[src/rtl/snake_head_stepper.sv]
// rtl/snake_head_stepper.sv - snake head position stepper with toroidal wrap
//
// Purpose: advances the snake head by one grid cell on each rising edge of
// the movement tick while enabled. Applies the latched direction request and
// wraps around the grid edges.
//
// Ports:
//   clk        system clock, all logic on posedge
//   rst_n      synchronous active-low reset
//   tick       movement tick level from the speed divider
//   enable     1 = running, 0 = paused
//   btn_up/btn_down/btn_left/btn_right  debounced button levels
//   head_x     current head column (0..GRID_W-1)
//   head_y     current head row    (0..GRID_H-1)
//   dir        committed heading: 0 right, 1 down, 2 left, 3 up
//   step       one-cycle pulse when a new head position becomes visible
//   wrapped    one-cycle pulse with step when that move crossed an edge
//   step_cnt   moves since reset, free-running 16-bit count
module snake_head_stepper #(
  parameter int             GRID_W    = 32,
  parameter int             GRID_H    = 24,
  parameter int             X_W       = 6,
  parameter int             Y_W       = 5,
  parameter int             START_X   = 16,
  parameter int             START_Y   = 12,
  parameter logic [1:0]     START_DIR = 2'd0
) (
  input  logic           clk,
  input  logic           rst_n,
  input  logic           tick,
  input  logic           enable,
  input  logic           btn_up,
  input  logic           btn_down,
  input  logic           btn_left,
  input  logic           btn_right,
  output logic [X_W-1:0] head_x,
  output logic [Y_W-1:0] head_y,
  output logic [1:0]     dir,
  output logic           step,
  output logic           wrapped,
  output logic [15:0]    step_cnt
);

  localparam logic [X_W-1:0] X_MAX   = X_W'(GRID_W - 1);
  localparam logic [Y_W-1:0] Y_MAX   = Y_W'(GRID_H - 1);
  localparam logic [X_W-1:0] X_START = X_W'(START_X);
  localparam logic [Y_W-1:0] Y_START = Y_W'(START_Y);

  localparam logic [1:0] DIR_RIGHT = 2'd0;
  localparam logic [1:0] DIR_DOWN  = 2'd1;
  localparam logic [1:0] DIR_LEFT  = 2'd2;
  localparam logic [1:0] DIR_UP    = 2'd3;

  logic           tick_q;
  logic [1:0]     pend_dir;
  logic           move;
  logic           req_valid;
  logic [1:0]     req_dir;
  logic           req_ok;
  logic [X_W-1:0] next_x;
  logic [Y_W-1:0] next_y;
  logic           next_wrap;

  // Rising edge of tick only; a held tick produces a single move.
  assign move = tick & ~tick_q & enable;

  // Button request with priority up > down > left > right.
  always_comb begin
    req_valid = btn_up | btn_down | btn_left | btn_right;
    if (btn_up)
      req_dir = DIR_UP;
    else if (btn_down)
      req_dir = DIR_DOWN;
    else if (btn_left)
      req_dir = DIR_LEFT;
    else
      req_dir = DIR_RIGHT;
  end

  // Opposite headings differ only in bit 1. The check is against the
  // committed heading so two quick presses can never reverse the snake.
  assign req_ok = req_valid & (req_dir != (dir ^ 2'd2));

  // Candidate next position for a move in pend_dir, wrapping on the
  // parameterised grid bounds rather than the register width.
  always_comb begin
    next_x    = head_x;
    next_y    = head_y;
    next_wrap = 1'b0;
    case (pend_dir)
      DIR_RIGHT: begin
        if (head_x == X_MAX) begin
          next_x    = '0;
          next_wrap = 1'b1;
        end else begin
          next_x = head_x + X_W'(1);
        end
      end
      DIR_DOWN: begin
        if (head_y == Y_MAX) begin
          next_y    = '0;
          next_wrap = 1'b1;
        end else begin
          next_y = head_y + Y_W'(1);
        end
      end
      DIR_LEFT: begin
        if (head_x == '0) begin
          next_x    = X_MAX;
          next_wrap = 1'b1;
        end else begin
          next_x = head_x - X_W'(1);
        end
      end
      default: begin
        if (head_y == '0) begin
          next_y    = Y_MAX;
          next_wrap = 1'b1;
        end else begin
          next_y = head_y - Y_W'(1);
        end
      end
    endcase
  end

  always_ff @(posedge clk) begin
    if (!rst_n) begin
      head_x   <= X_START;
      head_y   <= Y_START;
      dir      <= START_DIR;
      pend_dir <= START_DIR;
      tick_q   <= 1'b0;
      step     <= 1'b0;
      wrapped  <= 1'b0;
      step_cnt <= 16'd0;
    end else begin
      // tick_q tracks tick even while paused so resuming mid-tick is inert.
      tick_q  <= tick;
      step    <= move;
      wrapped <= move & next_wrap;
      if (req_ok)
        pend_dir <= req_dir;
      if (move) begin
        head_x   <= next_x;
        head_y   <= next_y;
        dir      <= pend_dir;
        step_cnt <= step_cnt + 16'd1;
      end
    end
  end

endmodule

[config.mk]
export PLATFORM = ihp-sg13g2
export DESIGN_NAME = snake_head_stepper
export DESIGN_NICKNAME = d
export VERILOG_FILES = /design/src/rtl/snake_head_stepper.sv
export SDC_FILE = /design/constraint.sdc
export NUM_CORES = 1
export LEC_CHECK = 0
export BUFFER_PORTS_ARGS = -buffer_cell sg13g2_buf_2
export CAP_MARGIN = 20
export CORE_MARGIN = 24
export CORE_UTILIZATION = 55
export DETAILED_ROUTE_END_ITERATION = 8
export GPL_TIMING_DRIVEN = 0
export PLACE_DENSITY = 0.8
export SETUP_SLACK_MARGIN = 0.15
export SLEW_MARGIN = 20
export SYNTH_ARGS = -nofsm -noshare
export SYNTH_HDL_FRONTEND = slang
export SYNTH_SLANG_ARGS = --single-unit
[constraint.sdc]
create_clock -name clk -period 2.24 [get_ports clk]
set_clock_uncertainty 0.05 [all_clocks]
set_input_delay 0.448 -clock clk [delete_from_list [all_inputs] [get_ports clk]]
set_output_delay 0.448 -clock clk [all_outputs]
set_load 0.05 [all_outputs]
### Yosys cells after proc, flatten, opt, wreduce, memory -nomap -nowiden

Index checks and enable logic that the tools add are counted.

| cells by class | value |
|---|---|
| add/sub/neg operators | 5 |
| equal/unequal tests | 5 |
| mux-type cells | 14 |
| bitwise gates (word level) | 10 |
| reductions and logical operators | 7 |

Operators by type and width:

| kind | number |
|---|---|
| adder 16 x 1 -> 16 bit, second input constant | 1 |
| 2-to-1 mux 6 bit | 2 |
| one-hot mux 6 bit (2 select lines) | 1 |
| 2-to-1 mux 5 bit | 2 |
| one-hot mux 5 bit (2 select lines) | 1 |
| adder 6 x 1 -> 6 bit, second input constant | 1 |
| == test 6 x 5 -> 1 bit, second input constant | 1 |
| logical NOT 6 bit | 1 |
| 2-to-1 mux 2 bit | 3 |
| subtractor 6 x 1 -> 6 bit, second input constant | 1 |
| adder 5 x 1 -> 5 bit, second input constant | 1 |
| == test 5 bit, second input constant | 1 |
| logical NOT 5 bit | 1 |
| subtractor 5 x 1 -> 5 bit, second input constant | 1 |
| bitwise AND 1 bit | 4 |
| 2-to-1 mux 1 bit | 4 |
| AND reduction 2 bit | 2 |
| NOT 1 bit | 3 |
| OR 1 bit | 3 |
| one-hot mux 1 bit (3 select lines) | 1 |
| == test 2 x 1 -> 1 bit, second input constant | 1 |
| == test 2 bit, second input constant | 1 |
| logical NOT 2 bit | 1 |
| inequality test 2 bit | 1 |
| other kinds (2) | 2 |

| storage, ports and cells | value |
|---|---|
| register bits after elaboration | 34 |
| bits of input ports | 8 |
| output and inout port bits | 31 |
| word-level logic and storage cells | 49 |

### Longest topological paths before layout

Gate-level depths: netlist (run 1).

| logic depth | value |
|---|---|
| depth in word-level cells | 5 |
| gate-level depth with buffers | 7 |
| mapped depth without buffers | 4 |

### Worst setup path after synthesis (run 1)

No wires, ideal clock.

| timing | value |
|---|---|
| path kind | input -> register |
| from | in enable |
| to | reg step_cnt[10] |
| setup time | 126 ps |
| arrival | 1164 ps |
| required time | 2064 ps |
| setup slack | 899 ps |
| stages on the path | 7 |
| buffers on the path | 3 |
| cell sequence | nand3b_1 buf_4 or4_1 buf_4 buf_8 or3_1 a21oi_1 |

| between the ends | value |
|---|---|
| word-level cells in the longest chain between the ends | 1 |

RTL lines:

| item | line | RTL |
|---|---|---|
| start: declaration | 31 | `input logic enable,` |
| bitwise AND 1 bit | 65 | `assign move = tick & ~tick_q & enable;` |
| end signal: assignment | 147 | `step_cnt <= step_cnt + 16'd1;` |
| end: declaration | 41 | `output logic [15:0] step_cnt` |

Every way passes these cells.
A chain may end at the register's enable or synchronous reset.

### Final worst setup path (run 1)

| timing | value |
|---|---|
| from | in enable |
| to | reg step_cnt[9] |

Same word-level chain as after synthesis.

==> results of run 1 <==
[logic make-up after synthesis]
| kind of cell | Yosys count | share of synthesized area (%) |
|---|---|---|
| AO/OA/AOI/OAI | 42 | 11.38 |
| multiplexers | 7 | 3.619 |
| flip-flops | 34 | 47.47 |
| XOR/XNOR | 14 | 5.791 |
| other | 1 | 0.2068 |
| AND/OR/NAND/NOR | 95 | 26.63 |
| buffers and inverters | 22 | 4.912 |
[cell usage after synthesis]
master,number
sg13g2_xnor2_1,11
sg13g2_buf_1,5
sg13g2_nand3b_1,2
sg13g2_or4_1,2
sg13g2_nor2b_1,1
sg13g2_a221oi_1,2
sg13g2_nand4_1,4
sg13g2_a21o_1,2
sg13g2_nand2_1,10
sg13g2_and3_1,3
sg13g2_or2_1,5
sg13g2_nand3_1,10
sg13g2_tiehi,1
sg13g2_nor3_1,6
sg13g2_dfrbpq_1,34
sg13g2_and2_1,4
sg13g2_xor2_1,3
sg13g2_buf_2,2
sg13g2_buf_8,1
sg13g2_inv_1,12
sg13g2_buf_4,2
sg13g2_nor4_1,4
sg13g2_or3_1,17
sg13g2_nand2b_1,7
sg13g2_a21oi_1,18
sg13g2_mux2_1,7
sg13g2_nor2_1,17
sg13g2_o21ai_1,20
sg13g2_and4_1,3
[layer usage]
| metal | share of wire (%) | track usage (%) | up-vias |
|---|---|---|---|
| Metal3 | 43 | 9.419 | 47 |
| Metal5 | 0.31 | 0 | - |
| Metal2 | 53 | 14.94 | 765 |
| Metal1 | - | - | 928 |
| Metal4 | 3.6 | 0 | 8 |
[cell type report]
type / count / area [µm²] / area share [%]
sequential: 34 / 1666 / 38.62
multi-input combinational: 158 / 1664 / 38.58
timing repair buffer: 46 / 401.0 / 9.297
tie: 34 / 246.8 / 5.721
clock buffer: 9 / 130.6 / 3.029
buffer: 10 / 107.1 / 2.482
inverter: 12 / 65.32 / 1.515
clock inverter: 6 / 32.66 / 0.7573
[sequential cells by signal (all words and copies together), names as in the netlist]
| signal | flops |
|---|---|
| dir | 2 |
| head_x | 6 |
| head_y | 5 |
| pend_dir | 2 |
| step | 1 |
| step_cnt | 16 |
| tick_q | 1 |
| wrapped | 1 |
[stage by stage]
step / util [%] / total power [mW] / area, µm²
global route: 71.60 / 1.291 / 4313
finish: 71.60 / 1.247 / 4313
detailed placement: 68.89 / 0.9466 / 4150
global placement: 67.80 / 0.9396 / 4084
CTS: 71.60 / 1.251 / 4313
floorplan: - / 0.9159 / 3749
[worst paths after layout]
check	end	cells past startpoint
min reg2reg	head_x[5]	1
max reg2reg	step_cnt[9]	9
min	head_x[5]	1
max	step_cnt[9]	10
[report_power, final]
group	switching [mW]	internal, mW
sequential	0.00946	0.829
combinational	0.0642	0.0357
clock	0.154	0.155
==> run_summary.xml, run 1 <==
<?xml version="1.0" encoding="UTF-8"?>
<metrics>
  <group name="timing">
    <metric name="max_freq" unit="GHz">0.6537</metric>
    <metric name="fin_setup_tns" unit="ps">0</metric>
    <metric name="relative_slew_slack" unit="%">90.46</metric>
    <metric name="timing_hold_violations_final" unit="">0</metric>
    <metric name="finalHoldWorstSlack" unit="ps">248.3</metric>
    <metric name="post-route-min-period" unit="ps">1530</metric>
    <metric name="report.final.slew_viol_count" unit="">0</metric>
    <metric name="number_of_max_fanout_violations_in_the_final_report" unit="">0</metric>
    <metric name="worst_slew_pin_slew" unit="ps">239.3</metric>
    <metric name="rsz0062_at_grt" unit="">no</metric>
    <metric name="post-route-period-util" unit="%">68.29</metric>
    <metric name="timing.final.setup_violations" unit="">0</metric>
    <metric name="post-route-worst-setup-slack" unit="ps">710.3</metric>
  </group>
  <group name="grt">
    <metric name="first_global_vias" unit="">1788</metric>
    <metric name="global_route.usage.total" unit="%">5.929</metric>
    <metric name="grt_max_degree" unit="">9</metric>
    <metric name="global_route_wire_length_before_repair" unit="mm">10.79</metric>
    <metric name="grt_antenna_before_repair" unit="">0</metric>
    <metric name="global_route.overflow_total" unit="">0</metric>
  </group>
  <group name="floorplanning">
    <metric name="row_count" unit="">20</metric>
    <metric name="die-area" unit="µm²">16350</metric>
    <metric name="die_height" unit="µm">127.9</metric>
    <metric name="core-area" unit="µm²">6024</metric>
    <metric name="tap_cells" unit="">0</metric>
    <metric name="start_util" unit="%">58.25</metric>
    <metric name="num_io_pins" unit="">39</metric>
    <metric name="dieWidth" unit="µm">127.9</metric>
  </group>
  <group name="route">
    <metric name="post_route_wl" unit="mm">6.805</metric>
    <metric name="dr_wl_metal4" unit="µm">244</metric>
    <metric name="number_of_design_rule_violations_left_after_detail_routing" unit="">0</metric>
    <metric name="final_antenna_net_count" unit="">0</metric>
    <metric name="wl_per_cell" unit="µm">22.02</metric>
    <metric name="drt_iter0_markers" unit="">83</metric>
    <metric name="metal3WireLength" unit="mm">2.958</metric>
    <metric name="wirelength_metal2" unit="mm">3.580</metric>
    <metric name="vias_per_cell" unit="">5.657</metric>
    <metric name="via_count" unit="">1748</metric>
    <metric name="drt_first_pass_iters" unit="">4</metric>
  </group>
  <group name="setup_path">
    <metric name="crit_path_top_delay_cell" unit="">sg13g2_or4_1</metric>
    <metric name="worstPathCellList" unit="">buf_2, nand3b_1, buf_4, buf_1, or4_1, buf_4, buf_8, buf_1, or3_1, a21oi_1</metric>
    <metric name="crit_path_max_incr_delay" unit="ps">230</metric>
    <metric name="reg_to_reg_critical_path_startpoint" unit="">tick_q</metric>
    <metric name="critical_path.startpoint_type" unit="">primary input</metric>
    <metric name="rrSetupSlack" unit="ps">800</metric>
    <metric name="worst_setup_path_startpoint" unit="">enable</metric>
    <metric name="cp_top_family" unit="">buffers and inverters</metric>
    <metric name="cp_num_buf_inv" unit="">6</metric>
    <metric name="worstSetupPathType" unit="">primary input to flop</metric>
    <metric name="critical_path_arrival" unit="ps">1570</metric>
    <metric name="worst-path-max-fanout" unit="">8</metric>
    <metric name="worst_ep_required_time" unit="ps">2280</metric>
    <metric name="cp-end-kind" unit="">flop</metric>
  </group>
  <group name="finish">
    <metric name="nFillCells" unit="">284</metric>
    <metric name="final-instance-count-excl-fill" unit="">309</metric>
    <metric name="most_common_cell_after_layout_fill_and_taps_aside" unit="">sg13g2_buf_2</metric>
    <metric name="layout_common_cells" unit="">39 x sg13g2_buf_2, 34 x sg13g2_dfrbpq_1, 34 x sg13g2_tiehi</metric>
    <metric name="layout.nets" unit="">313</metric>
    <metric name="antennaDiodeCount" unit="">0</metric>
    <metric name="drive_above_1_share" unit="%">16.50</metric>
    <metric name="areaGrowthSynthToFinish" unit="%">22.91</metric>
  </group>
  <group name="clock_tree">
    <metric name="cts_setup_buffers" unit="">0</metric>
    <metric name="cts-root-to-sink-buffers" unit="">2</metric>
    <metric name="clk_root_buffer_cell" unit="">sg13g2_buf_4</metric>
    <metric name="cts.repair.resized" unit="">0</metric>
    <metric name="cts_tree" unit="">built</metric>
    <metric name="clkSinkCount" unit="">34</metric>
    <metric name="cts_hold_buffers" unit="">0</metric>
    <metric name="cts_htree_levels" unit="">3</metric>
    <metric name="path_clk_slew" unit="ps">40</metric>
    <metric name="worst_skew_pair.late_latency" unit="ps">220</metric>
    <metric name="numCtsBuffers" unit="">9</metric>
  </group>
  <group name="placed_design">
    <metric name="routabilityCongestion" unit="">0.5109</metric>
    <metric name="total_placed_cells_including_tap_cells" unit="">294</metric>
    <metric name="detailedPlacementHpwl" unit="mm">5.334</metric>
    <metric name="io_buffer_count" unit="">37</metric>
    <metric name="post-place-ws" unit="ps">480.0</metric>
  </group>
  <group name="pwr">
    <metric name="power.density" unit="nW/µm²">289.1</metric>
    <metric name="vdd.ir_drop.worst" unit="mV">2.179</metric>
    <metric name="cellLeakagePower" unit="nW">129.6</metric>
  </group>
  <group name="job">
    <metric name="cap_violations" unit="">0</metric>
  </group>
  <group name="outcome">
    <metric name="outcome" unit="">finished, final reports clean</metric>
  </group>
  <group name="synthesis">
    <metric name="postSynthCellCount" unit="">215</metric>
    <metric name="synth_largest_area_cell" unit="">sg13g2_dfrbpq_1</metric>
    <metric name="synth_cell_types" unit="">29</metric>
    <metric name="ys_seq_elements" unit="">34</metric>
    <metric name="avgSynthCellArea" unit="µm²">16.32</metric>
    <metric name="netlist.area_leader.share" unit="%">47.47</metric>
    <metric name="top_cells_by_area_synth" unit="">sg13g2_dfrbpq_1 47%, sg13g2_or3_1 6.2%, sg13g2_o21ai_1 5.2%</metric>
    <metric name="yosysSeqAreaShare" unit="%">47.47</metric>
    <metric name="number_of_synthesis_warnings" unit="">1</metric>
    <metric name="syn_area" unit="µm²">3509</metric>
  </group>
  <group name="hold_path">
    <metric name="min-delay-start" unit="">head_x[5]</metric>
    <metric name="hp-class" unit="">flop to flop</metric>
  </group>
</metrics>
(Power assumes the default switching activity.)
==> run 2: changes to the inputs <==
==> constraint.sdc (replaced) <==
create_clock -name clk -period 1.5 [get_ports clk]
set_clock_uncertainty 0.05 [all_clocks]
set_input_delay 0.3 -clock clk [delete_from_list [all_inputs] [get_ports clk]]
set_output_delay 0.3 -clock clk [all_outputs]
set_load 0.05 [all_outputs]
==> run 2 against run 1 <==
Setup slack worse by 480 ps. Power up 50%. First-iteration DRC count up 2.4%. Sequential power up 49%. Global-route usage about the same. Largest cell class unchanged.
==> run_summary.xml, run 2 (same netlist as run 1, synthesis figures left out) <==
<?xml version="1.0" encoding="UTF-8"?>
<metrics>
  <group name="outcome">
    <metric name="outcome" unit="">finished, final reports clean</metric>
  </group>
  <group name="setup_path">
    <metric name="cp_num_buf_inv" unit="">5</metric>
    <metric name="path_common_cell" unit="">sg13g2_buf_4</metric>
    <metric name="crit_path_max_incr_delay" unit="ps">180</metric>
    <metric name="critical_path_arrival" unit="ps">1320</metric>
    <metric name="worstSetupPathType" unit="">flop to flop</metric>
    <metric name="critical_path.startpoint_type" unit="">flop</metric>
    <metric name="worst_ep_required_time" unit="ps">1540</metric>
    <metric name="crit_path_top_delay_cell" unit="">sg13g2_or4_1</metric>
    <metric name="cp_top_family" unit="">buffers and inverters</metric>
    <metric name="worstPathCellList" unit="">nand3b_1, buf_4, buf_4, or4_1, buf_8, buf_8, buf_4, or3_1, a21oi_1</metric>
    <metric name="worst-path-max-fanout" unit="">8</metric>
    <metric name="cp-end-kind" unit="">flop</metric>
  </group>
  <group name="floorplanning">
    <metric name="start_util" unit="%">58.25</metric>
    <metric name="core-area" unit="µm²">6024</metric>
    <metric name="tap_cells" unit="">0</metric>
    <metric name="num_io_pins" unit="">39</metric>
    <metric name="die_height" unit="µm">127.9</metric>
    <metric name="die-area" unit="µm²">16350</metric>
    <metric name="row_count" unit="">20</metric>
    <metric name="dieWidth" unit="µm">127.9</metric>
  </group>
  <group name="timing">
    <metric name="finalHoldWorstSlack" unit="ps">176.7</metric>
    <metric name="timing.final.setup_violations" unit="">0</metric>
    <metric name="post-route-worst-setup-slack" unit="ps">226.3</metric>
    <metric name="post-route-period-util" unit="%">84.91</metric>
    <metric name="post-route-min-period" unit="ps">1274</metric>
    <metric name="number_of_max_fanout_violations_in_the_final_report" unit="">0</metric>
    <metric name="worst_slew_pin_slew" unit="ps">227.6</metric>
    <metric name="max_freq" unit="GHz">0.7851</metric>
    <metric name="relative_slew_slack" unit="%">90.92</metric>
    <metric name="rsz0062_at_grt" unit="">no</metric>
    <metric name="report.final.slew_viol_count" unit="">0</metric>
    <metric name="fin_setup_tns" unit="ps">0</metric>
    <metric name="timing_hold_violations_final" unit="">0</metric>
  </group>
  <group name="route">
    <metric name="number_of_design_rule_violations_left_after_detail_routing" unit="">0</metric>
    <metric name="drt_iter0_markers" unit="">85</metric>
    <metric name="wl_per_cell" unit="µm">22.26</metric>
    <metric name="vias_per_cell" unit="">5.641</metric>
    <metric name="final_antenna_net_count" unit="">0</metric>
    <metric name="drt_first_pass_iters" unit="">4</metric>
    <metric name="via_count" unit="">1743</metric>
    <metric name="post_route_wl" unit="mm">6.879</metric>
  </group>
  <group name="placed_design">
    <metric name="detailedPlacementHpwl" unit="mm">5.334</metric>
    <metric name="post-place-ws" unit="ps">-112.0</metric>
    <metric name="routabilityCongestion" unit="">0.5109</metric>
    <metric name="io_buffer_count" unit="">37</metric>
  </group>
  <group name="grt">
    <metric name="global_route_wire_length_before_repair" unit="mm">10.81</metric>
    <metric name="grt_antenna_before_repair" unit="">0</metric>
    <metric name="global_route.usage.total" unit="%">5.942</metric>
    <metric name="global_route.overflow_total" unit="">0</metric>
    <metric name="first_global_vias" unit="">1789</metric>
    <metric name="grt_max_degree" unit="">9</metric>
  </group>
  <group name="job">
    <metric name="cap_violations" unit="">0</metric>
  </group>
  <group name="finish">
    <metric name="layout_common_cells" unit="">39 x sg13g2_buf_2, 34 x sg13g2_dfrbpq_1, 34 x sg13g2_tiehi</metric>
    <metric name="largestRegisters" unit="">step_cnt: 16 flops, head_x: 6 flops, head_y: 5 flops</metric>
    <metric name="areaGrowthSynthToFinish" unit="%">23.58</metric>
    <metric name="most_common_cell_after_layout_fill_and_taps_aside" unit="">sg13g2_buf_2</metric>
    <metric name="regMostFlops" unit="">step_cnt</metric>
    <metric name="layout.nets" unit="">313</metric>
    <metric name="drive_above_1_share" unit="%">17.15</metric>
    <metric name="largest_register_ffs" unit="">16</metric>
    <metric name="antennaDiodeCount" unit="">0</metric>
  </group>
  <group name="clock_tree">
    <metric name="cts-root-to-sink-buffers" unit="">2</metric>
    <metric name="cts_setup_buffers" unit="">0</metric>
    <metric name="clkSinkCount" unit="">34</metric>
    <metric name="worst_skew_pair.late_latency" unit="ps">230</metric>
    <metric name="clk_root_buffer_cell" unit="">sg13g2_buf_4</metric>
    <metric name="path_clk_slew" unit="ps">40</metric>
    <metric name="cts_htree_levels" unit="">3</metric>
    <metric name="cts_tree" unit="">built</metric>
    <metric name="numCtsBuffers" unit="">9</metric>
  </group>
  <group name="pwr">
    <metric name="cellLeakagePower" unit="nW">128.7</metric>
    <metric name="power.density" unit="nW/µm²">430.0</metric>
    <metric name="vdd.ir_drop.worst" unit="mV">3.336</metric>
  </group>
  <group name="hold_path">
    <metric name="hp-class" unit="">primary input to flop</metric>
  </group>
</metrics>
-- run 2: repair_timing --
item | 4_1_cts | 5_1_grt
gates cloned | 0 | 0
pin swaps | 0 | 1
gates resized for setup | 3 | 2
hold buffers | 0 | 0
setup endpoints to repair | 6 | 5
-- run 2: power breakdown --
part / total (mW) / switching (mW) / internal [mW]
combinational: 0.151 / 0.0971 / 0.0542
sequential: 1.25 / 0.0139 / 1.24
clock: 0.462 / 0.230 / 0.232
-- run 2: metrics by stage --
step | power [mW] | instance area, µm² | util [%] | std cells
2_1_floorplan | 1.368 | 3749 | - | 248
3_3_place_gp | 1.403 | 4084 | 67.80 | 285
3_5_place_dp | 1.414 | 4150 | 68.89 | 294
4_1_cts | 1.869 | 4322 | 71.75 | 309
5_1_grt | 1.929 | 4336 | 71.99 | 309
6_report | 1.865 | 4336 | 71.99 | 309
-- run 2: final timing paths --
path,startpoint,to,slack [ps],cells past startpoint
worst max-delay path,tick_q,step_cnt[9],230,9
worst min-delay path,tick,tick_q,180,2
worst max register to register,tick_q,step_cnt[9],230,9
worst min register to register,head_x[5],head_x[5],250,1
-- run 2: cell type report --
type                    instances  area (µm²)
repair buffers                 46       415.5
tie cells                      34       246.8
fillers                       281        1687
clock inverters                 6       32.66
flip-flops and latches         34        1666
clock buffers                   9       130.6
inverters                      12       65.32
plain buffers                  10       116.1
multi-input cells             158        1664
-- run 2: layer usage --
metal   routed length (µm)  vias to the layer above  global-route usage, %
Metal1                   -                      929                      -
Metal4                 186                        2                      0
Metal3                3037                       42                  9.419
Metal2                3651                      770                  15.00
Metal5                   3                        -                      0
==> run 3: changes to the inputs <==
--- a/config.mk
+++ b/config.mk
@@ -8,10 +8,10 @@
 export BUFFER_PORTS_ARGS = -buffer_cell sg13g2_buf_2
 export CAP_MARGIN = 20
 export CORE_MARGIN = 24
-export CORE_UTILIZATION = 55
+export CORE_UTILIZATION = 50
 export DETAILED_ROUTE_END_ITERATION = 8
 export GPL_TIMING_DRIVEN = 0
-export PLACE_DENSITY = 0.8
+export PLACE_DENSITY = 0.77
 export SETUP_SLACK_MARGIN = 0.15
 export SLEW_MARGIN = 20
 export SYNTH_ARGS = -nofsm -noshare
==> constraint.sdc (replaced) <==
create_clock -name clk -period 1.1 [get_ports clk]
set_clock_uncertainty 0.05 [all_clocks]
set_input_delay 0.22 -clock clk [delete_from_list [all_inputs] [get_ports clk]]
set_output_delay 0.22 -clock clk [all_outputs]
set_load 0.05 [all_outputs]
==> run 3 against run 2 <==
The flow now finishes with violations (negative setup slack). Power increased by 39%. Largest power group unchanged. Largest cell class is now multi-input combinational cells. Die area increased by 6.2%. Sequential power increased by 37%. Utilization about the same.
==> run_summary.xml, run 3 (same netlist as run 1, synthesis figures left out) <==
<?xml version="1.0" encoding="UTF-8"?>
<metrics>
  <group name="floorplanning">
    <metric name="die_height" unit="µm">131.8</metric>
    <metric name="die-area" unit="µm²">17360</metric>
    <metric name="num_io_pins" unit="">39</metric>
    <metric name="start_util" unit="%">52.93</metric>
    <metric name="row_count" unit="">21</metric>
    <metric name="dieWidth" unit="µm">131.8</metric>
    <metric name="tap_cells" unit="">0</metric>
    <metric name="core-area" unit="µm²">6630</metric>
  </group>
  <group name="clock_tree">
    <metric name="path_clk_slew" unit="ps">40</metric>
    <metric name="numCtsBuffers" unit="">9</metric>
    <metric name="clk_root_buffer_cell" unit="">sg13g2_buf_4</metric>
    <metric name="cts-root-to-sink-buffers" unit="">2</metric>
    <metric name="cts_hold_buffers" unit="">0</metric>
    <metric name="worst_skew_pair.late_latency" unit="ps">220</metric>
    <metric name="clkSinkCount" unit="">34</metric>
    <metric name="cts_htree_levels" unit="">3</metric>
    <metric name="cts_tree" unit="">built</metric>
  </group>
  <group name="finish">
    <metric name="largestRegisters" unit="">step_cnt: 16 flops, head_x: 6 flops, head_y: 5 flops</metric>
    <metric name="regMostFlops" unit="">step_cnt</metric>
    <metric name="layout_common_cells" unit="">44 x sg13g2_buf_2, 34 x sg13g2_tiehi, 20 x sg13g2_o21ai_1, 20 x sg13g2_dfrbpq_2, 18 x sg13g2_inv_1</metric>
    <metric name="areaGrowthSynthToFinish" unit="%">35.94</metric>
    <metric name="antennaDiodeCount" unit="">0</metric>
    <metric name="layout.nets" unit="">326</metric>
    <metric name="layout.core_utilization" unit="%">71.95</metric>
    <metric name="largest_register_ffs" unit="">16</metric>
    <metric name="most_common_cell_after_layout_fill_and_taps_aside" unit="">sg13g2_buf_2</metric>
    <metric name="drive_above_1_share" unit="%">30.65</metric>
    <metric name="nFillCells" unit="">302</metric>
  </group>
  <group name="grt">
    <metric name="grt_max_degree" unit="">9</metric>
    <metric name="first_global_vias" unit="">1761</metric>
    <metric name="global_route_wire_length_before_repair" unit="mm">11.31</metric>
    <metric name="global_route.usage.total" unit="%">5.736</metric>
    <metric name="global_route.overflow_total" unit="">0</metric>
    <metric name="grt_antenna_before_repair" unit="">0</metric>
  </group>
  <group name="outcome">
    <metric name="violations" unit="">negative setup slack</metric>
    <metric name="outcome" unit="">complete, but fails checks</metric>
  </group>
  <group name="setup_path">
    <metric name="cp-end-kind" unit="">flop</metric>
    <metric name="worstSetupPathType" unit="">flop to flop</metric>
    <metric name="critical_path_arrival" unit="ps">1310</metric>
    <metric name="worst_ep_required_time" unit="ps">1130</metric>
    <metric name="worst-path-max-fanout" unit="">7</metric>
    <metric name="critical_path.startpoint_type" unit="">flop</metric>
  </group>
  <group name="pwr">
    <metric name="internal" unit="mW">2.129</metric>
    <metric name="clock_power_share" unit="%">24.3</metric>
    <metric name="power.switching" unit="µW">470.1</metric>
    <metric name="vdd.ir_drop.worst" unit="mV">7.969</metric>
    <metric name="power.switching_fraction" unit="%">18.08</metric>
    <metric name="cellLeakagePower" unit="nW">146.9</metric>
    <metric name="power.density" unit="nW/µm²">545.0</metric>
    <metric name="seq_power_share" unit="%">66.0</metric>
    <metric name="combinationalPowerShare" unit="%">9.7</metric>
  </group>
  <group name="timing">
    <metric name="worst_slew_pin_slew" unit="ps">198.0</metric>
    <metric name="finalHoldWorstSlack" unit="ps">115.5</metric>
    <metric name="relative_slew_slack" unit="%">92.10</metric>
    <metric name="number_of_max_fanout_violations_in_the_final_report" unit="">0</metric>
    <metric name="timing.final.setup_violations" unit="">29</metric>
    <metric name="max_freq" unit="GHz">0.7855</metric>
    <metric name="report.final.slew_viol_count" unit="">0</metric>
    <metric name="post-route-worst-setup-slack" unit="ps">-173.0</metric>
    <metric name="post-route-min-period" unit="ps">1273</metric>
    <metric name="post-route-period-util" unit="%">115.7</metric>
    <metric name="timing_hold_violations_final" unit="">0</metric>
    <metric name="rsz0062_at_grt" unit="">yes</metric>
  </group>
  <group name="route">
    <metric name="number_of_design_rule_violations_left_after_detail_routing" unit="">0</metric>
    <metric name="final_antenna_net_count" unit="">0</metric>
    <metric name="drt_first_pass_iters" unit="">4</metric>
    <metric name="wl_per_cell" unit="µm">22.17</metric>
    <metric name="post_route_wl" unit="mm">7.160</metric>
    <metric name="drt_iter0_markers" unit="">100</metric>
    <metric name="vias_per_cell" unit="">5.402</metric>
    <metric name="via_count" unit="">1745</metric>
  </group>
  <group name="job">
    <metric name="cap_violations" unit="">0</metric>
  </group>
  <group name="hold_path">
    <metric name="hp-class" unit="">primary input to flop</metric>
  </group>
  <group name="placed_design">
    <metric name="detailedPlacementHpwl" unit="mm">5.229</metric>
    <metric name="routabilityCongestion" unit="">0.5254</metric>
    <metric name="io_buffer_count" unit="">37</metric>
  </group>
</metrics>
run 3: cell types whose count changed in the layout (fill, tap and decap cells not counted), moves of 3 or more:
cell / before / now
sg13g2_nor3_1: 6 / 2
sg13g2_a21oi_1: 18 / 14
sg13g2_buf_8: 2 / 8
sg13g2_buf_16: 0 / 3
sg13g2_dfrbpq_2: 0 / 20
sg13g2_dfrbpq_1: 34 / 14
sg13g2_buf_2: 39 / 44
sg13g2_a21oi_2: 0 / 4
sg13g2_nor3_2: 0 / 4
run 3: layout make-up:
cell class	count	area (µm²)	share of cell area, %
multi-input cells	158	1738	36.44
plain buffers	10	161.5	3.385
tie cells	34	246.8	5.173
repair buffers	59	685.8	14.38
clock inverters	6	32.66	0.6847
clock buffers	10	137.9	2.891
inverters	12	65.32	1.369
flip-flops and latches	34	1702	35.68
run 3: per-layer routing:
layer,wire (µm),GRT usage (%),share of wire (%),vias to the layer above
Metal3,2951,8.435,41,19
Metal1,-,-,-,958
Metal4,106,0,1.5,0
Metal2,4102,15.31,57,768
Metal5,0,0,0,-
run 3: path summary, 6_finish.rpt:
| path | slack, ps | cells after the start | endpoint | from |
|---|---|---|---|---|
| max reg2reg | -170 | 10 | head_y[4] | tick_q |
| min reg2reg | 260 | 1 | head_x[5] | head_x[5] |
| max | -170 | 10 | head_y[4] | tick_q |
| min | 120 | 2 | tick_q | tick |
run 3: worst max-delay path, cell delays in order (launching register included):
cell	delay, ps
sg13g2_dfrbpq_1	180
sg13g2_nand3b_1	100
sg13g2_buf_4	90
sg13g2_buf_8	70
sg13g2_buf_1	70
sg13g2_buf_8	80
sg13g2_buf_16	70
sg13g2_or2_1	100
sg13g2_buf_4	90
sg13g2_a21o_1	110
sg13g2_a221oi_1	120
run 3: power groups by stage:
| stage | Sequential (mW) | Clock [mW] | Combinational (mW) |
|---|---|---|---|
| 4_1_cts | 1.71 | 0.661 | 0.230 |
| 3_5_place_dp | 1.73 | 0 | 0.204 |
| 3_3_place_gp | 1.73 | 0 | 0.192 |
| 6_report | 1.71 | 0.632 | 0.253 |
| 2_1_floorplan | 1.76 | 0 | 0.115 |
| 5_1_grt | 1.72 | 0.708 | 0.275 |
run 3: metrics by stage:
step | cells | power, mW | TNS (ps) | instance area (µm²) | setup WS [ps]
final | 323 | 2.600 | -2804 | 4770 | -173.0
after global routing | 323 | 2.699 | -4771 | 4770 | -237.7
after CTS | 321 | 2.605 | -1970 | 4643 | -186.6
after detailed placement | 294 | 1.938 | -7081 | 4213 | -444.4
after global placement | 285 | 1.925 | -1206 | 4148 | -146.7
after floorplan | 248 | 1.875 | -23.74 | 3812 | -12.06
run 3: repair_timing:
| action | 4_1_cts | 5_1_grt |
|---|---|---|
| setup endpoints to repair | 32 | 34 |
| setup buffers | 11 | 2 |
| pin swaps | 8 | 13 |
| gates cloned | 0 | 0 |
| gates resized for setup | 26 | 15 |
